## src/rtl/fifo_wr_arb.sv

```systemverilog
// Packet-aware round-robin write arbiter and occupancy controller for a shared FIFO.
// Optional almost-full grant throttling is enabled by defining FIFO_WR_ARB_AF_EN.
module fifo_wr_arb #(
  parameter int unsigned DATA_WIDTH = 8,
  parameter int unsigned NUM_REQ    = 4,
  parameter int unsigned DEPTH      = 16,
  parameter int unsigned AF_LEVEL   = 12
) (
  input  logic                          clk,
  input  logic                          rst,
  input  logic [NUM_REQ-1:0]            req_valid,
  input  logic [NUM_REQ-1:0]            req_last,
  input  logic [NUM_REQ*DATA_WIDTH-1:0] req_data,
  output logic [NUM_REQ-1:0]            req_ready,
  input  logic                          pop_req,
  output logic                          fifo_wr_en,
  output logic [DATA_WIDTH-1:0]         fifo_wr_data,
  output logic                          fifo_rd_en,
  output logic [$clog2(NUM_REQ)-1:0]    owner,
  output logic [$clog2(DEPTH):0]        count,
  output logic                          full,
  output logic                          empty,
  output logic                          almost_full
);

  localparam int unsigned IW = $clog2(NUM_REQ);
  localparam int unsigned CW = $clog2(DEPTH) + 1;

  if (NUM_REQ < 2 || NUM_REQ > 8 || AF_LEVEL > DEPTH) begin : g_param_check
    $fatal(1, "fifo_wr_arb: unsupported parameter combination");
  end

  typedef enum logic [0:0] {StArb, StHold} state_e;

  state_e        state_q, state_d;
  // In StArb owner_q doubles as the round-robin pointer (last grant holder).
  logic [IW-1:0] owner_q, owner_d;
  logic [CW-1:0] count_q, count_d;
  logic          full_q, empty_q, af_q;

  logic          space, grant_ok, push;
  logic          cand_found;
  logic [IW-1:0] cand, sel;

  assign fifo_rd_en = pop_req & ~empty_q & ~rst;
  assign space      = ~full_q | fifo_rd_en;

`ifdef FIFO_WR_ARB_AF_EN
  assign grant_ok    = space & ~af_q;
  assign almost_full = af_q;
`else
  assign grant_ok    = space;
  assign almost_full = 1'b0;
`endif

  // First valid requester after the pointer, wrapping modulo NUM_REQ.
  always_comb begin
    cand_found = 1'b0;
    cand       = owner_q;
    for (int k = 1; k <= int'(NUM_REQ); k++) begin
      logic [IW-1:0] idx;
      idx = IW'((int'(owner_q) + k) % int'(NUM_REQ));
      if (!cand_found && req_valid[idx]) begin
        cand_found = 1'b1;
        cand       = idx;
      end
    end
  end

  always_comb begin
    req_ready = '0;
    sel       = owner_q;
    state_d   = state_q;
    owner_d   = owner_q;
    if (!rst) begin
      unique case (state_q)
        StArb: begin
          if (cand_found && grant_ok) begin
            req_ready[cand] = 1'b1;
            sel             = cand;
            owner_d         = cand;
            if (!req_last[cand]) state_d = StHold;
          end
        end
        StHold: begin
          if (req_valid[owner_q] && space) begin
            req_ready[owner_q] = 1'b1;
            if (req_last[owner_q]) state_d = StArb;
          end
        end
        default: state_d = StArb;
      endcase
    end
  end

  assign push         = |(req_valid & req_ready);
  assign fifo_wr_en   = push;
  assign fifo_wr_data = push ? req_data[int'(sel)*DATA_WIDTH +: DATA_WIDTH] : '0;

  always_comb begin
    unique case ({push, fifo_rd_en})
      2'b10:   count_d = count_q + CW'(1);
      2'b01:   count_d = count_q - CW'(1);
      default: count_d = count_q;
    endcase
  end

  always_ff @(posedge clk) begin
    if (rst) begin
      state_q <= StArb;
      owner_q <= IW'(NUM_REQ - 1);
      count_q <= '0;
      full_q  <= 1'b0;
      empty_q <= 1'b1;
      af_q    <= 1'b0;
    end else begin
      state_q <= state_d;
      owner_q <= owner_d;
      count_q <= count_d;
      full_q  <= (count_d == CW'(DEPTH));
      empty_q <= (count_d == '0);
      af_q    <= (count_d >= CW'(AF_LEVEL));
    end
  end

  assign owner = owner_q;
  assign count = count_q;
  assign full  = full_q;
  assign empty = empty_q;

endmodule
```

## config.mk

```make
export PLATFORM = asap7
export DESIGN_NAME = fifo_wr_arb
export DESIGN_NICKNAME = d
export VERILOG_FILES = /design/src/rtl/fifo_wr_arb.sv
export SDC_FILE = /design/constraint.sdc
export NUM_CORES = 1
export LEC_CHECK = 0
export BUFFER_PORTS_ARGS = -buffer_cell BUFx2_ASAP7_75t_R
export CORE_MARGIN = 0.75
export CORE_UTILIZATION = 43
export CORNER = BC
export CTS_CLUSTER_DIAMETER = 25
export CTS_CLUSTER_SIZE = 24
export DETAILED_ROUTE_END_ITERATION = 16
export PLACE_DENSITY_LB_ADDON = 0.12
export SYNTH_ARGS = -nofsm -noshare
export SYNTH_HDL_FRONTEND = slang
export SYNTH_SLANG_ARGS = --single-unit
```

## constraint.sdc

```tcl
# times in ps, capacitances in fF
create_clock -name clk -period 334 [get_ports clk]
set_input_delay 0 -clock clk [delete_from_list [all_inputs] [get_ports clk]]
set_output_delay 0 -clock clk [all_outputs]
set_load 2 [all_outputs]
```

## Word-level counts from Yosys, hierarchy flattened

Cells that the tools add are included.

| storage, ports and cells | value |
|---|---|
| bits in registers | 10 |
| input port bits | 43 |
| output and inout bits | 24 |

| operators by class | value |
|---|---|
| magnitude comparators | 8 |
| equal/unequal tests | 3 |
| $add $sub $neg | 6 |
| bitwise logic cells | 8 |
| reduce and logical (&&, ||, !) cells | 12 |
| multiplexer cells | 40 |
| shifts and indexed selects | 1 |

Operators with widths:

| kind | number |
|---|---|
| $shiftx A32 B6 Y8 | 1 |
| $lt A2 B3 Y1 const B | 6 |
| $mux W1 | 17 |
| $bmux W1 S2 | 7 |
| $mux W2 | 7 |
| $mux W4 | 3 |
| $pmux W5 S2 | 1 |
| $mux W8 | 1 |
| $pmux W4 S2 | 1 |
| $logic_and A1 B1 Y1 | 7 |
| $add A5 B1 Y5 const B | 1 |
| $eq A5 B5 Y1 const B | 1 |
| $logic_not A5 Y1 | 1 |
| $sub A5 B1 Y5 const B | 1 |
| $add A2 B1 Y2 const B | 2 |
| $add A2 B2 Y2 const B | 2 |
| $and A4 B4 Y4 | 1 |
| $demux W1 S2 | 2 |
| $ge A2 B1 Y1 const B | 2 |
| $not A1 Y1 | 4 |
| $reduce_or A4 Y1 | 1 |
| $logic_not A1 Y1 | 3 |
| $and A1 B1 Y1 | 2 |
| $eq A2 B1 Y1 const B | 1 |
| 3 further kinds | 3 |

## Longest topological paths before layout

Gate-level depths: netlist (run 1).

| depth | value |
|---|---|
| depth in word-level cells | 25 |
| depth in mapped cells | 13 |

## Worst setup path after synthesis (run 1)

OpenSTA, ideal clock, no wires.

| timing path | value |
|---|---|
| path type | reg2reg |
| from | register owner_q[1], in the netlist owner[1] |
| to | register full_q, in the netlist full |
| setup time | 15.3 ps |
| buffers on the path | 0 |
| arrival time | 275.4 ps |
| slack | 43.3 ps |
| stages on the path, launching flop included | 13 |
| required time | 318.7 ps |
| cells stage by stage | DFFHQNx1 > INVx2 > OA211x2 > OA31x2 > NAND2x1 > INVx1 > FAx1 > OR3x1 > NOR3x1 > OR4x1 > AND2x2 > INVx2 > AND3x1 |

| between the ends | value |
|---|---|
| longest elaborated chain between the ends | 25 |
| elaborated cells on any way between the ends | 50 |
| those cells by class | add/sub (4); order compare (4); eq/ne (3); mux (27); bitwise (1); reduce/logical (11) |

RTL lines:

| element | line | text |
|---|---|---|
| start, declared | 37 | `logic [IW-1:0] owner_q, owner_d;` |
| start signal, assigned | 111 | `owner_q <= IW'(NUM_REQ - 1);` |
| start signal, assigned | 118 | `owner_q <= owner_d;` |
| $add A2 B1 Y2 | 62 | `idx = IW'((int'(owner_q) + k) % int'(NUM_REQ));` |
| $bmux W1 S2 | 63 | `if (!cand_found && req_valid[idx]) begin` |
| $mux W1 (implied by the code) | 63 |  |
| $mux W1 | 63 |  |
| $logic_not A1 Y1 | 63 |  |
| $logic_and A1 B1 Y1 | 63 |  |
| $mux W1 | 63 |  |
| $logic_not A1 Y1 | 63 |  |
| [9 not listed] | - |  |
| $mux W4 | 78 | `if (cand_found && grant_ok) begin` |
| $pmux W4 S2 (*) | 76 | `unique case (state_q)` |
| $mux W4 (*) | 75 | `if (!rst) begin` |
| $and A4 B4 Y4 (*) | 96 | `assign push = \|(req_valid & req_ready);` |
| $reduce_or A4 Y1 (*) | 96 |  |
| $eq A2 B1 Y1 or $eq A2 B2 Y1 (tied branches) | 101 | `unique case ({push, fifo_rd_en})` |
| $pmux W5 S2 (*) | 101 |  |
| $eq A5 B5 Y1 (*) | 120 | `full_q <= (count_d == CW'(DEPTH));` |
| end signal, assigned | 120 |  |
| end, declared | 39 | `logic full_q, empty_q, af_q;` |

Mark *: on every way between the ends. The rest lies on a longest branch, timed or not. The select of a mux whose other input is x is not followed.
A chain may end at the register's enable or synchronous reset.

## Worst setup path in the final report (run 1)

| timing path | value |
|---|---|
| from | register owner_q[1], in the netlist owner[1] |
| to | output fifo_wr_data[3] |

| between the ends | value |
|---|---|
| longest elaborated chain between the ends | 23 |
| elaborated cells on any way between the ends | 51 |
| those cells by class | add/sub (4); order compare (4); shift (1); mux (30); bitwise (1); reduce/logical (11) |

RTL lines:

| element | line | text |
|---|---|---|
| $add A2 B1 Y2 | 62 |  |
| $bmux W1 S2 | 63 |  |
| $mux W1 (implied by the code) | 63 |  |
| $mux W1 | 63 |  |
| $logic_not A1 Y1 | 63 |  |
| $logic_and A1 B1 Y1 | 63 |  |
| $mux W1 | 63 |  |
| $logic_not A1 Y1 | 63 |  |
| [7 not listed] | - |  |
| $mux W1 (implied by the code) | 79 | `req_ready[cand] = 1'b1;` |
| $demux W1 S2 | 79 |  |
| $mux W4 | 78 |  |
| $pmux W4 S2 | 76 |  |
| $mux W4 | 75 |  |
| $and A4 B4 Y4 | 96 |  |
| $reduce_or A4 Y1 | 96 |  |
| $mux W8 (*) | 98 | `assign fifo_wr_data = push ? req_data[int'(sel)*DATA_WIDTH +: DATA_WIDTH] : '0;` |
| end, declared | 17 | `output logic [DATA_WIDTH-1:0] fifo_wr_data,` |

Marks and branches as above.

==> qor.csv, run 1 <==
stage;metric;value;unit
synth;Synth warnings;1;
timing;Slew headroom;75.1;%
synth;Mapped Nets;234;
timing;transition time of the tightest slew-check pin;79.8;ps
worst_setup_path;WS Path Type;reg -> out;
placement;Place WS;26.4;ps
route;routed wire length;480;um
status;status;complete, no violations;
route;total number of vias;1925;
grt;vias in the first global route;1811;
worst_setup_path;CP arrival;313;ps
synth;Synth Instances;190;
timing;Final Slew Violations;0;
route;Via density;6.37;
power_and_ir_drop;VDD IR max;3.27;mV
worst_setup_path;worst reg-to-reg setup slack;24;ps
synth;Yosys cell types;38;
timing;endpoints failing setup;0;
floorplan;CORE AREA;46.3;um2
layout;post-route cell area;26.2;um2
route;DRC violation total after the first TritonRoute iteration;32;
power_and_ir_drop;PwrDens;18000;nW/um2
hold_path;WHS Path Cells;3;
clocking;Root Driver;BUFx2;
floorplan;starting density of the core;44.1;%
synth;FF+latch count, synth;10;
grt;Tot GR Track Use;8.41;%
synth;sequential area share after synthesis;14.3;%
clocking;CTS tree;built;
worst_setup_path;startpoint types;register;
layout;fin util;56.5;%
floorplan;I/O Pins;67;
power_and_ir_drop;Leak;17.1;nW
synth;synth cell count leaders;AND2x2, INVx1, OR3x1, OA211x2;
clocking;CTS HTree Levels;1;
route;Final ANT Viol Nets;0;
clocking;Clock transition at path regs;16;ps
layout;nets;297;
synth;Synth area leaders;AND2x2, DFFHQNx1, OA211x2;
timing;final critical-path share of the clock period;93.7;%
layout;# diodes;0;
floorplan;full die area;70.4;um2
timing;final hold viol count;0;
timing;Max Clock Freq;3200;MHz
worst_setup_path;R2R cell count;12;
floorplan;die width;8.39;um
worst_setup_path;CP cell instances;BUFx3 -> OR3x1 -> OA31x2 -> OR3x2 -> OA211x2 -> AO21x2 -> OR3x1 -> OA211x2 -> BUFx2;
clocking;Bufs on Longest Clock Path;2;
worst_setup_path;CP delay by family, top;compound AO/OA/AOI/OAI gates;
worst_setup_path;slowest CP cell;DFFHQNx1;
clocking;Clock Latency Late Sink;30;ps
placement;dpl hpwl;379;um
layout;Final Non-Filler Cells;302;
synth;asr flop ratio synth;0;%
synth;Syn Area/Cell;0.108;um2
route;WL M4;64;um
layout;share of cells above drive strength 1;58.7;%
timing;hold slack;1.99;ps
hold_path;Hold WC Path Type;in -> reg;
clocking;Num Clock Sinks;10;
hold_path;hold_sp;rst;
route;# DRC;0;
hold_path;Min-Delay Endpoint;count[2]$_SDFF_PP0_;
route;drt first pass iters;2;
synth;share of the synthesized area in the top cell type;14.6;%
job;Max Cap Viol;0;
placement;placed cell count;297;
synth;largest area contributor in the netlist;AND2x2;
worst_setup_path;Worst setup EP type;primary output;
clocking;buffer count from post-CTS setup fixing;0;
timing;Final min period;313;ps
route;wire length on M2;184;um
worst_setup_path;Critical R2R Launch;owner[0]$_SDFF_PP1_;
timing;unrepaired setup endpoints after global routing;no;
timing;Setup TNS;0;ps
timing;Worst Setup Slack, final;21.2;ps
synth;count leader, synth;AND2x2;
clocking;cts bufs inserted;3;
floorplan;num rows;25;
placement;dpl cell area;25.8;um2
synth;Synth Flop Type;DFFHQNx1;
worst_setup_path;Worst Path Required;334;ps
layout;Area Overhead vs Synth;28.1;%
route;WL/cell;1.59;um
power_and_ir_drop;total power;0.472;mW
grt;largest net degree at the start of global routing;17;
timing;Worst Skew;1.70;ps
worst_setup_path;crit-path max cell delay;53;ps
synth;area of the mapped netlist;20.4;um2
worst_setup_path;worst-path fanout max;8;
route;DR WL M3;209;um
grt;grt total ovfl;0;
grt;global-route wire length before repair;769;um
floorplan;Die Ht;8.39;um
worst_setup_path;Setup crit start;owner[1]$_SDFF_PP1_;
worst_setup_path;worst path buffer plus inverter count;2;
placement;GPL Wtd Cong;0.523;
worst_setup_path;reg2reg end;empty$_SDFF_PP1_;
placement;number of port buffers;65;
route;DR top layer;M5;
==> cell usage in the layout, fill, tap and decap left out, types with 2 or more instances in the layout <==
cell	synthesis	routed
AND2x2	34	34
NOR3x1	2	2
AO21x1	11	11
AO31x2	2	2
OAI21x1	5	5
BUFx2	3	69
BUFx3	3	2
NOR2x1	6	6
OA211x2	15	15
OA21x2	9	9
INVx1	21	21
AND3x1	5	5
AOI21x1	2	2
OR3x1	17	17
OA31x2	4	4
XNOR2x2	2	2
OR4x1	3	3
NAND2x1	11	11
INVx2	2	2
AND5x1	2	2
OA22x2	2	2
DFFHQNx1	10	10
AO32x1	2	2
==> worst max-delay path by stage <==
stage	depth (start not counted)	to	slack [ps]
after floorplan	12	full$_SDFF_PP0_	43
after global placement	12	full$_SDFF_PP0_	29
after detailed placement	12	full$_SDFF_PP0_	26
after CTS	9	fifo_wr_data[3]	23
after global routing	12	empty$_SDFF_PP1_	12
final	9	fifo_wr_data[3]	21
==> power by group <==
part | switching, mW | internal [mW]
registers | 0.0189 | 0.0661
clock network | 0.0174 | 0.0192
logic | 0.166 | 0.184
total | 0.202 | 0.270
==> per-layer routing <==
metal	vias up	track usage (%)
M2	982	18.8
M1	785	-
M4	27	2.65
M7	-	0
M6	0	0
M5	0	2.84
M3	131	16.6
==> flip-flops by register name, indices dropped and copies added, names as in the netlist <==
register	flops
empty	1
state_q	1
owner	2
count	5
full	1
==> final cells by class <==
type	instances	area, um2
tap	50	1.46
timing repair buffer	68	4.99
fill	291	20.1
multi-input combinational	145	15.3
tie	1	0.0437
inverter	24	1.12
sequential	10	2.92
clock buffer	4	0.335
==> timing repair <==
action	in CTS	in global routing
endpoints found under the hold margin	3	0
gates resized for setup	0	0
hold buffers	1	0
setup endpoints to repair	0	0
==> worst register-to-register path: cells and delay by family, from the launching register on <==
kind / cells / stage delay (ps)
adder cells (fa/ha/maj): 1 / 28
flip-flops: 1 / 61
AND/OR/NAND/NOR: 4 / 74
buffers and inverters: 2 / 23
AO/OA/AOI/OAI: 5 / 123
==> cells by family after synthesis <==
logic type,count (synthesis),synth area share (%)
simple gates,85,38.0
compound gates,57,34.3
buf+inv,34,10.6
flops,10,14.3
xor+xnor,2,1.57
fa+ha+maj,1,0.999
other cells,1,0.214
(Power assumes the default switching activity.)
==> inputs of run 2 (changes only) <==
Settings changed: HOLD_SLACK_MARGIN set to 8.0.
==> run 2 against run 1 <==
Compared with the run above: first-iteration DRC count up 16%; critical endpoint unchanged; non-clock buffer count up 1; sequential power is essentially flat; global-route usage is essentially flat; critical path type unchanged; critical path depth unchanged; largest cell class unchanged.
==> qor.csv, run 2 (synthesis results as in run 1) <==
stage;metric;value;unit
worst_setup_path;Worst Path Required;334;ps
status;status;complete, no violations;
placement;dpl hpwl;379;um
worst_setup_path;Worst setup EP type;primary output;
power_and_ir_drop;Pint;0.270;mW
power_and_ir_drop;NetSw;0.202;mW
clocking;Clock transition at path regs;16;ps
timing;Setup TNS;0;ps
floorplan;starting density of the core;44.1;%
worst_setup_path;CP cell instances;BUFx3 -> OR3x1 -> OA31x2 -> OR3x2 -> OA211x2 -> AO21x2 -> OR3x1 -> OA211x2 -> BUFx2;
route;total number of vias;1899;
worst_setup_path;stages on the worst setup path;9;
route;Final ANT Viol Nets;0;
hold_path;Hold WC Path Type;in -> reg;
job;Max Cap Viol;0;
layout;Area Overhead vs Synth;28.5;%
route;drt first pass iters;2;
power_and_ir_drop;sequential share of power;18.0;%
route;routed wire length;477;um
layout;nets;298;
layout;register area;2.92;um2
placement;number of port buffers;65;
clocking;Root Driver;BUFx2;
worst_setup_path;startpoint types;register;
floorplan;die width;8.39;um
timing;Final min period;312;ps
grt;largest net degree at the start of global routing;17;
power_and_ir_drop;VDD IR max;3.27;mV
floorplan;full die area;70.4;um2
worst_setup_path;CP delay by family, top;compound AO/OA/AOI/OAI gates;
layout;fin util;56.7;%
timing;Slew headroom;75.5;%
layout;max FFs per register;5;
power_and_ir_drop;PwrDens;18000;nW/um2
clocking;Bufs on Longest Clock Path;2;
layout;# diodes;0;
clocking;post-CTS sizing;0;
clocking;cts bufs inserted;3;
power_and_ir_drop;combinational share of power;74.2;%
placement;GPL Wtd Cong;0.523;
worst_setup_path;WS Path Type;reg -> out;
grt;vias in the first global route;1811;
timing;Final Slew Violations;0;
route;Via density;6.27;
grt;grt total ovfl;0;
worst_setup_path;CP arrival;312;ps
worst_setup_path;crit-path max cell delay;53;ps
worst_setup_path;R2R cell count;12;
worst_setup_path;worst-path fanout max;8;
grt;global-route wire length before repair;770;um
floorplan;I/O Pins;67;
layout;share of cells above drive strength 1;58.9;%
power_and_ir_drop;sw frac;42.8;%
hold_path;WHS Path Cells;4;
timing;final hold viol count;0;
floorplan;Die Ht;8.39;um
timing;hold slack;16.4;ps
layout;area taken by multi-input logic gates;15.3;um2
timing;Max Clock Freq;3200;MHz
power_and_ir_drop;Clock power frac;7.8;%
route;DRC violation total after the first TritonRoute iteration;37;
timing;endpoints failing setup;0;
layout;commonest non-fill, non-tap cell in the layout;BUFx2;
floorplan;CORE AREA;46.3;um2
layout;Fill cells;293;
route;# DRC;0;
layout;most frequent cells in the layout;BUFx2, AND2x2, INVx1;
grt;Tot GR Track Use;8.42;%
clocking;CTS HTree Levels;1;
clocking;Num Clock Sinks;10;
route;WL/cell;1.57;um
worst_setup_path;slowest CP cell;DFFHQNx1;
power_and_ir_drop;Leak;17.2;nW
worst_setup_path;worst path buffer plus inverter count;2;
timing;unrepaired setup endpoints after global routing;no;
clocking;CTS tree;built;
clocking;Clock Latency Late Sink;30;ps
floorplan;num rows;25;
timing;transition time of the tightest slew-check pin;78.5;ps
timing;final critical-path share of the clock period;93.4;%
timing;Worst Skew;1.56;ps
==> run 2: routing by layer <==
layer  part of all wire (%)  wire, um  track usage [%]  vias to the layer above
M5                      4.4        21             2.84                        0
M1                        -         -                -                      787
M4                       14        65             2.65                       27
M7                        0         0                0                        -
M6                        0         0                0                        0
M2                       39       184             19.0                      960
M3                       43       205             16.4                      125
==> run 2: power groups by stage <==
stage	clock network, mW	registers, mW	logic, mW
after global placement	0	0.0864	0.351
after global routing	0.0388	0.0863	0.366
final	0.0367	0.0849	0.350
after floorplan	0	0.0802	0.303
after detailed placement	0	0.0864	0.350
after CTS	0.0370	0.0848	0.352
==> run 2: path summary, 6_finish.rpt <==
path,from,to,slack [ps]
worst max register to register,owner[0]$_SDFF_PP1_,empty$_SDFF_PP1_,25
worst min register to register,count[2]$_SDFF_PP0_,count[2]$_SDFF_PP0_,55
worst min-delay path,rst,count[2]$_SDFF_PP0_,16
worst max-delay path,owner[1]$_SDFF_PP1_,fifo_wr_data[3],22
==> run 2: repair_timing <==
item,CTS,global route
endpoints found under the hold margin,3,0
hold buffers,2,0
setup buffers,0,0
endpoints found under the setup margin,0,0
==> run 2: final cells by class <==
class / instances / area share [%]
Sequential cell: 10 / 11.1
Tap cell: 50 / 5.56
Multi-Input combinational cell: 145 / 58.3
Inverter: 24 / 4.28
Tie cell: 1 / 0.167
Timing Repair Buffer: 69 / 19.3
Clock buffer: 4 / 1.28
==> run 2: per-stage QoR <==
stage	power, mW	area [um2]	cells	setup slack, ps
2_1_floorplan	0.383	20.4	190	43.3
3_3_place_gp	0.437	25.8	297	29.4
3_5_place_dp	0.436	25.8	297	26.4
4_1_cts	0.473	26.2	303	23.0
5_1_grt	0.491	26.2	303	12.3
6_report	0.472	26.2	303	22.0
==> run 2: worst min-delay path: cells and delay by family <==
family	cells	cell delay [ps]
buffers and inverters	3	51
AOI/OAI and AO/OA	1	6
==> inputs of run 3 (changes only) <==
--- a/constraint.sdc
+++ b/constraint.sdc
@@ -4,2 +4,2 @@
 set_output_delay 0 -clock clk [all_outputs]
-set_load 2 [all_outputs]
+set_load 5 [all_outputs]
==> run 3 against run 2 <==
Compared with the run above: highest routed layer unchanged; clock skew hardly changed; register-to-register slack hardly changed; clock power is 1% higher; fmax is 1.5% lower; critical path type unchanged; non-clock buffer count stayed put; clock-buffer cell count stayed put.
==> qor.csv, run 3 (synthesis results as in run 1) <==
stage;metric;value;unit
timing;Final Slew Violations;0;
power_and_ir_drop;VDD IR max;3.80;mV
placement;dpl hpwl;380;um
timing;transition time of the tightest slew-check pin;80.9;ps
worst_setup_path;crit-path max cell delay;53;ps
clocking;Clock Latency Late Sink;30;ps
timing;Worst Skew;1.55;ps
worst_setup_path;Worst Path Required;334;ps
clocking;cts bufs inserted;3;
floorplan;CORE AREA;46.3;um2
clocking;buffer count from post-CTS setup fixing;0;
clocking;Num Clock Sinks;10;
worst_setup_path;slowest CP cell;DFFHQNx1;
layout;most frequent cells in the layout;BUFx2, AND2x2, INVx1;
worst_setup_path;startpoint types;register;
timing;final hold viol count;0;
worst_setup_path;Worst setup EP type;primary output;
placement;number of port buffers;65;
floorplan;die width;8.39;um
route;drt first pass iters;4;
floorplan;Die Ht;8.39;um
route;WL/cell;1.57;um
clocking;Root Driver;BUFx2;
timing;Worst Setup Slack, final;17.1;ps
layout;# diodes;0;
placement;GPL Wtd Cong;0.525;
worst_setup_path;CP arrival;317;ps
route;DRC violation total after the first TritonRoute iteration;50;
layout;post-route cell area;26.2;um2
power_and_ir_drop;Leak;17.2;nW
hold_path;Hold WC Path Type;in -> reg;
timing;Setup TNS;0;ps
placement;Place WS;25.6;ps
worst_setup_path;CP cell instances;BUFx3 -> OR3x1 -> OA31x2 -> OR3x2 -> OA211x2 -> AO21x2 -> OR3x1 -> OA211x2 -> BUFx2;
timing;endpoints failing setup;0;
floorplan;starting density of the core;44.1;%
timing;final critical-path share of the clock period;94.9;%
layout;nets;298;
job;Max Cap Viol;0;
grt;vias in the first global route;1726;
grt;Tot GR Track Use;8.39;%
route;Via density;6.31;
worst_setup_path;worst-path fanout max;8;
route;routed wire length;477;um
grt;global-route wire length before repair;759;um
timing;Final min period;317;ps
clocking;Bufs on Longest Clock Path;2;
layout;Area Overhead vs Synth;28.5;%
clocking;CTS HTree Levels;1;
clocking;post-CTS sizing;0;
floorplan;full die area;70.4;um2
layout;share of cells above drive strength 1;58.9;%
layout;max FFs per register;5;
timing;Max Clock Freq;3160;MHz
route;# DRC;0;
route;Final ANT Viol Nets;0;
clocking;CTS tree;built;
route;total number of vias;1913;
grt;largest net degree at the start of global routing;17;
layout;commonest non-fill, non-tap cell in the layout;BUFx2;
timing;Slew headroom;74.7;%
floorplan;num rows;25;
status;status;complete, no violations;
floorplan;I/O Pins;67;
worst_setup_path;WS Path Type;reg -> out;
timing;unrepaired setup endpoints after global routing;no;
clocking;Clock transition at path regs;16;ps
grt;grt total ovfl;0;
power_and_ir_drop;PwrDens;19200;nW/um2
power_and_ir_drop;total power;0.504;mW
placement;dpl cell area;25.8;um2
[run 3: cell type report]
cell class	count	area (um2)
clock buffer	4	0.335
inverter	24	1.12
tie	1	0.0437
tap	50	1.46
timing repair buffer	69	5.06
multi-input combinational	145	15.3
sequential	10	2.92
fill	284	20.0
[run 3: worst paths after layout]
kind | startpoint | end | slack [ps] | cells past startpoint
setup / recovery | owner[1]$_SDFF_PP1_ | fifo_wr_data[1] | 17 | 9
hold / removal | rst | count[2]$_SDFF_PP0_ | 15 | 4
setup reg to reg | owner[0]$_SDFF_PP1_ | empty$_SDFF_PP1_ | 24 | 12
hold reg to reg | count[2]$_SDFF_PP0_ | count[2]$_SDFF_PP0_ | 54 | 2
[run 3: per-stage QoR]
stage,util (%),hold WS [ps],std cells
finish,56.7,14.8,303
floorplan,-,12.9,190
CTS,56.7,15.2,303
detailed placement,55.7,22.8,297
global route,56.7,16.5,303
global placement,55.7,23.8,297
[run 3: power breakdown]
part	internal [mW]	switching (mW)	total (mW)	leakage, nW
clock network	0.0192	0.0178	0.0371	0.217
logic	0.185	0.197	0.382	15.4
registers	0.0661	0.0187	0.0848	1.56
total	0.271	0.234	0.504	17.2
[run 3: worst max-delay path: cells and delay by family (launching register included)]
kind / cells / cell delay (ps)
flip-flops: 1 / 53
AND/OR/NAND/NOR: 3 / 74
AO/OA/AOI/OAI: 4 / 108
buffers and inverters: 2 / 46
[run 3: routing by layer]
metal  track usage [%]  vias to the layer above  wire length [um]
M1                   -                      787                 -
M2                19.0                      968               180
M3                16.2                      131               207
M4                2.89                       27                70
M5                2.59                        0                19
M6                   0                        0                 0
M7                   0                        -                 0
[run 3: what timing repair did]
action | in CTS | in global routing
endpoints found under the hold margin | 3 | 0
setup endpoints to repair | 0 | 0
hold buffers | 2 | 0
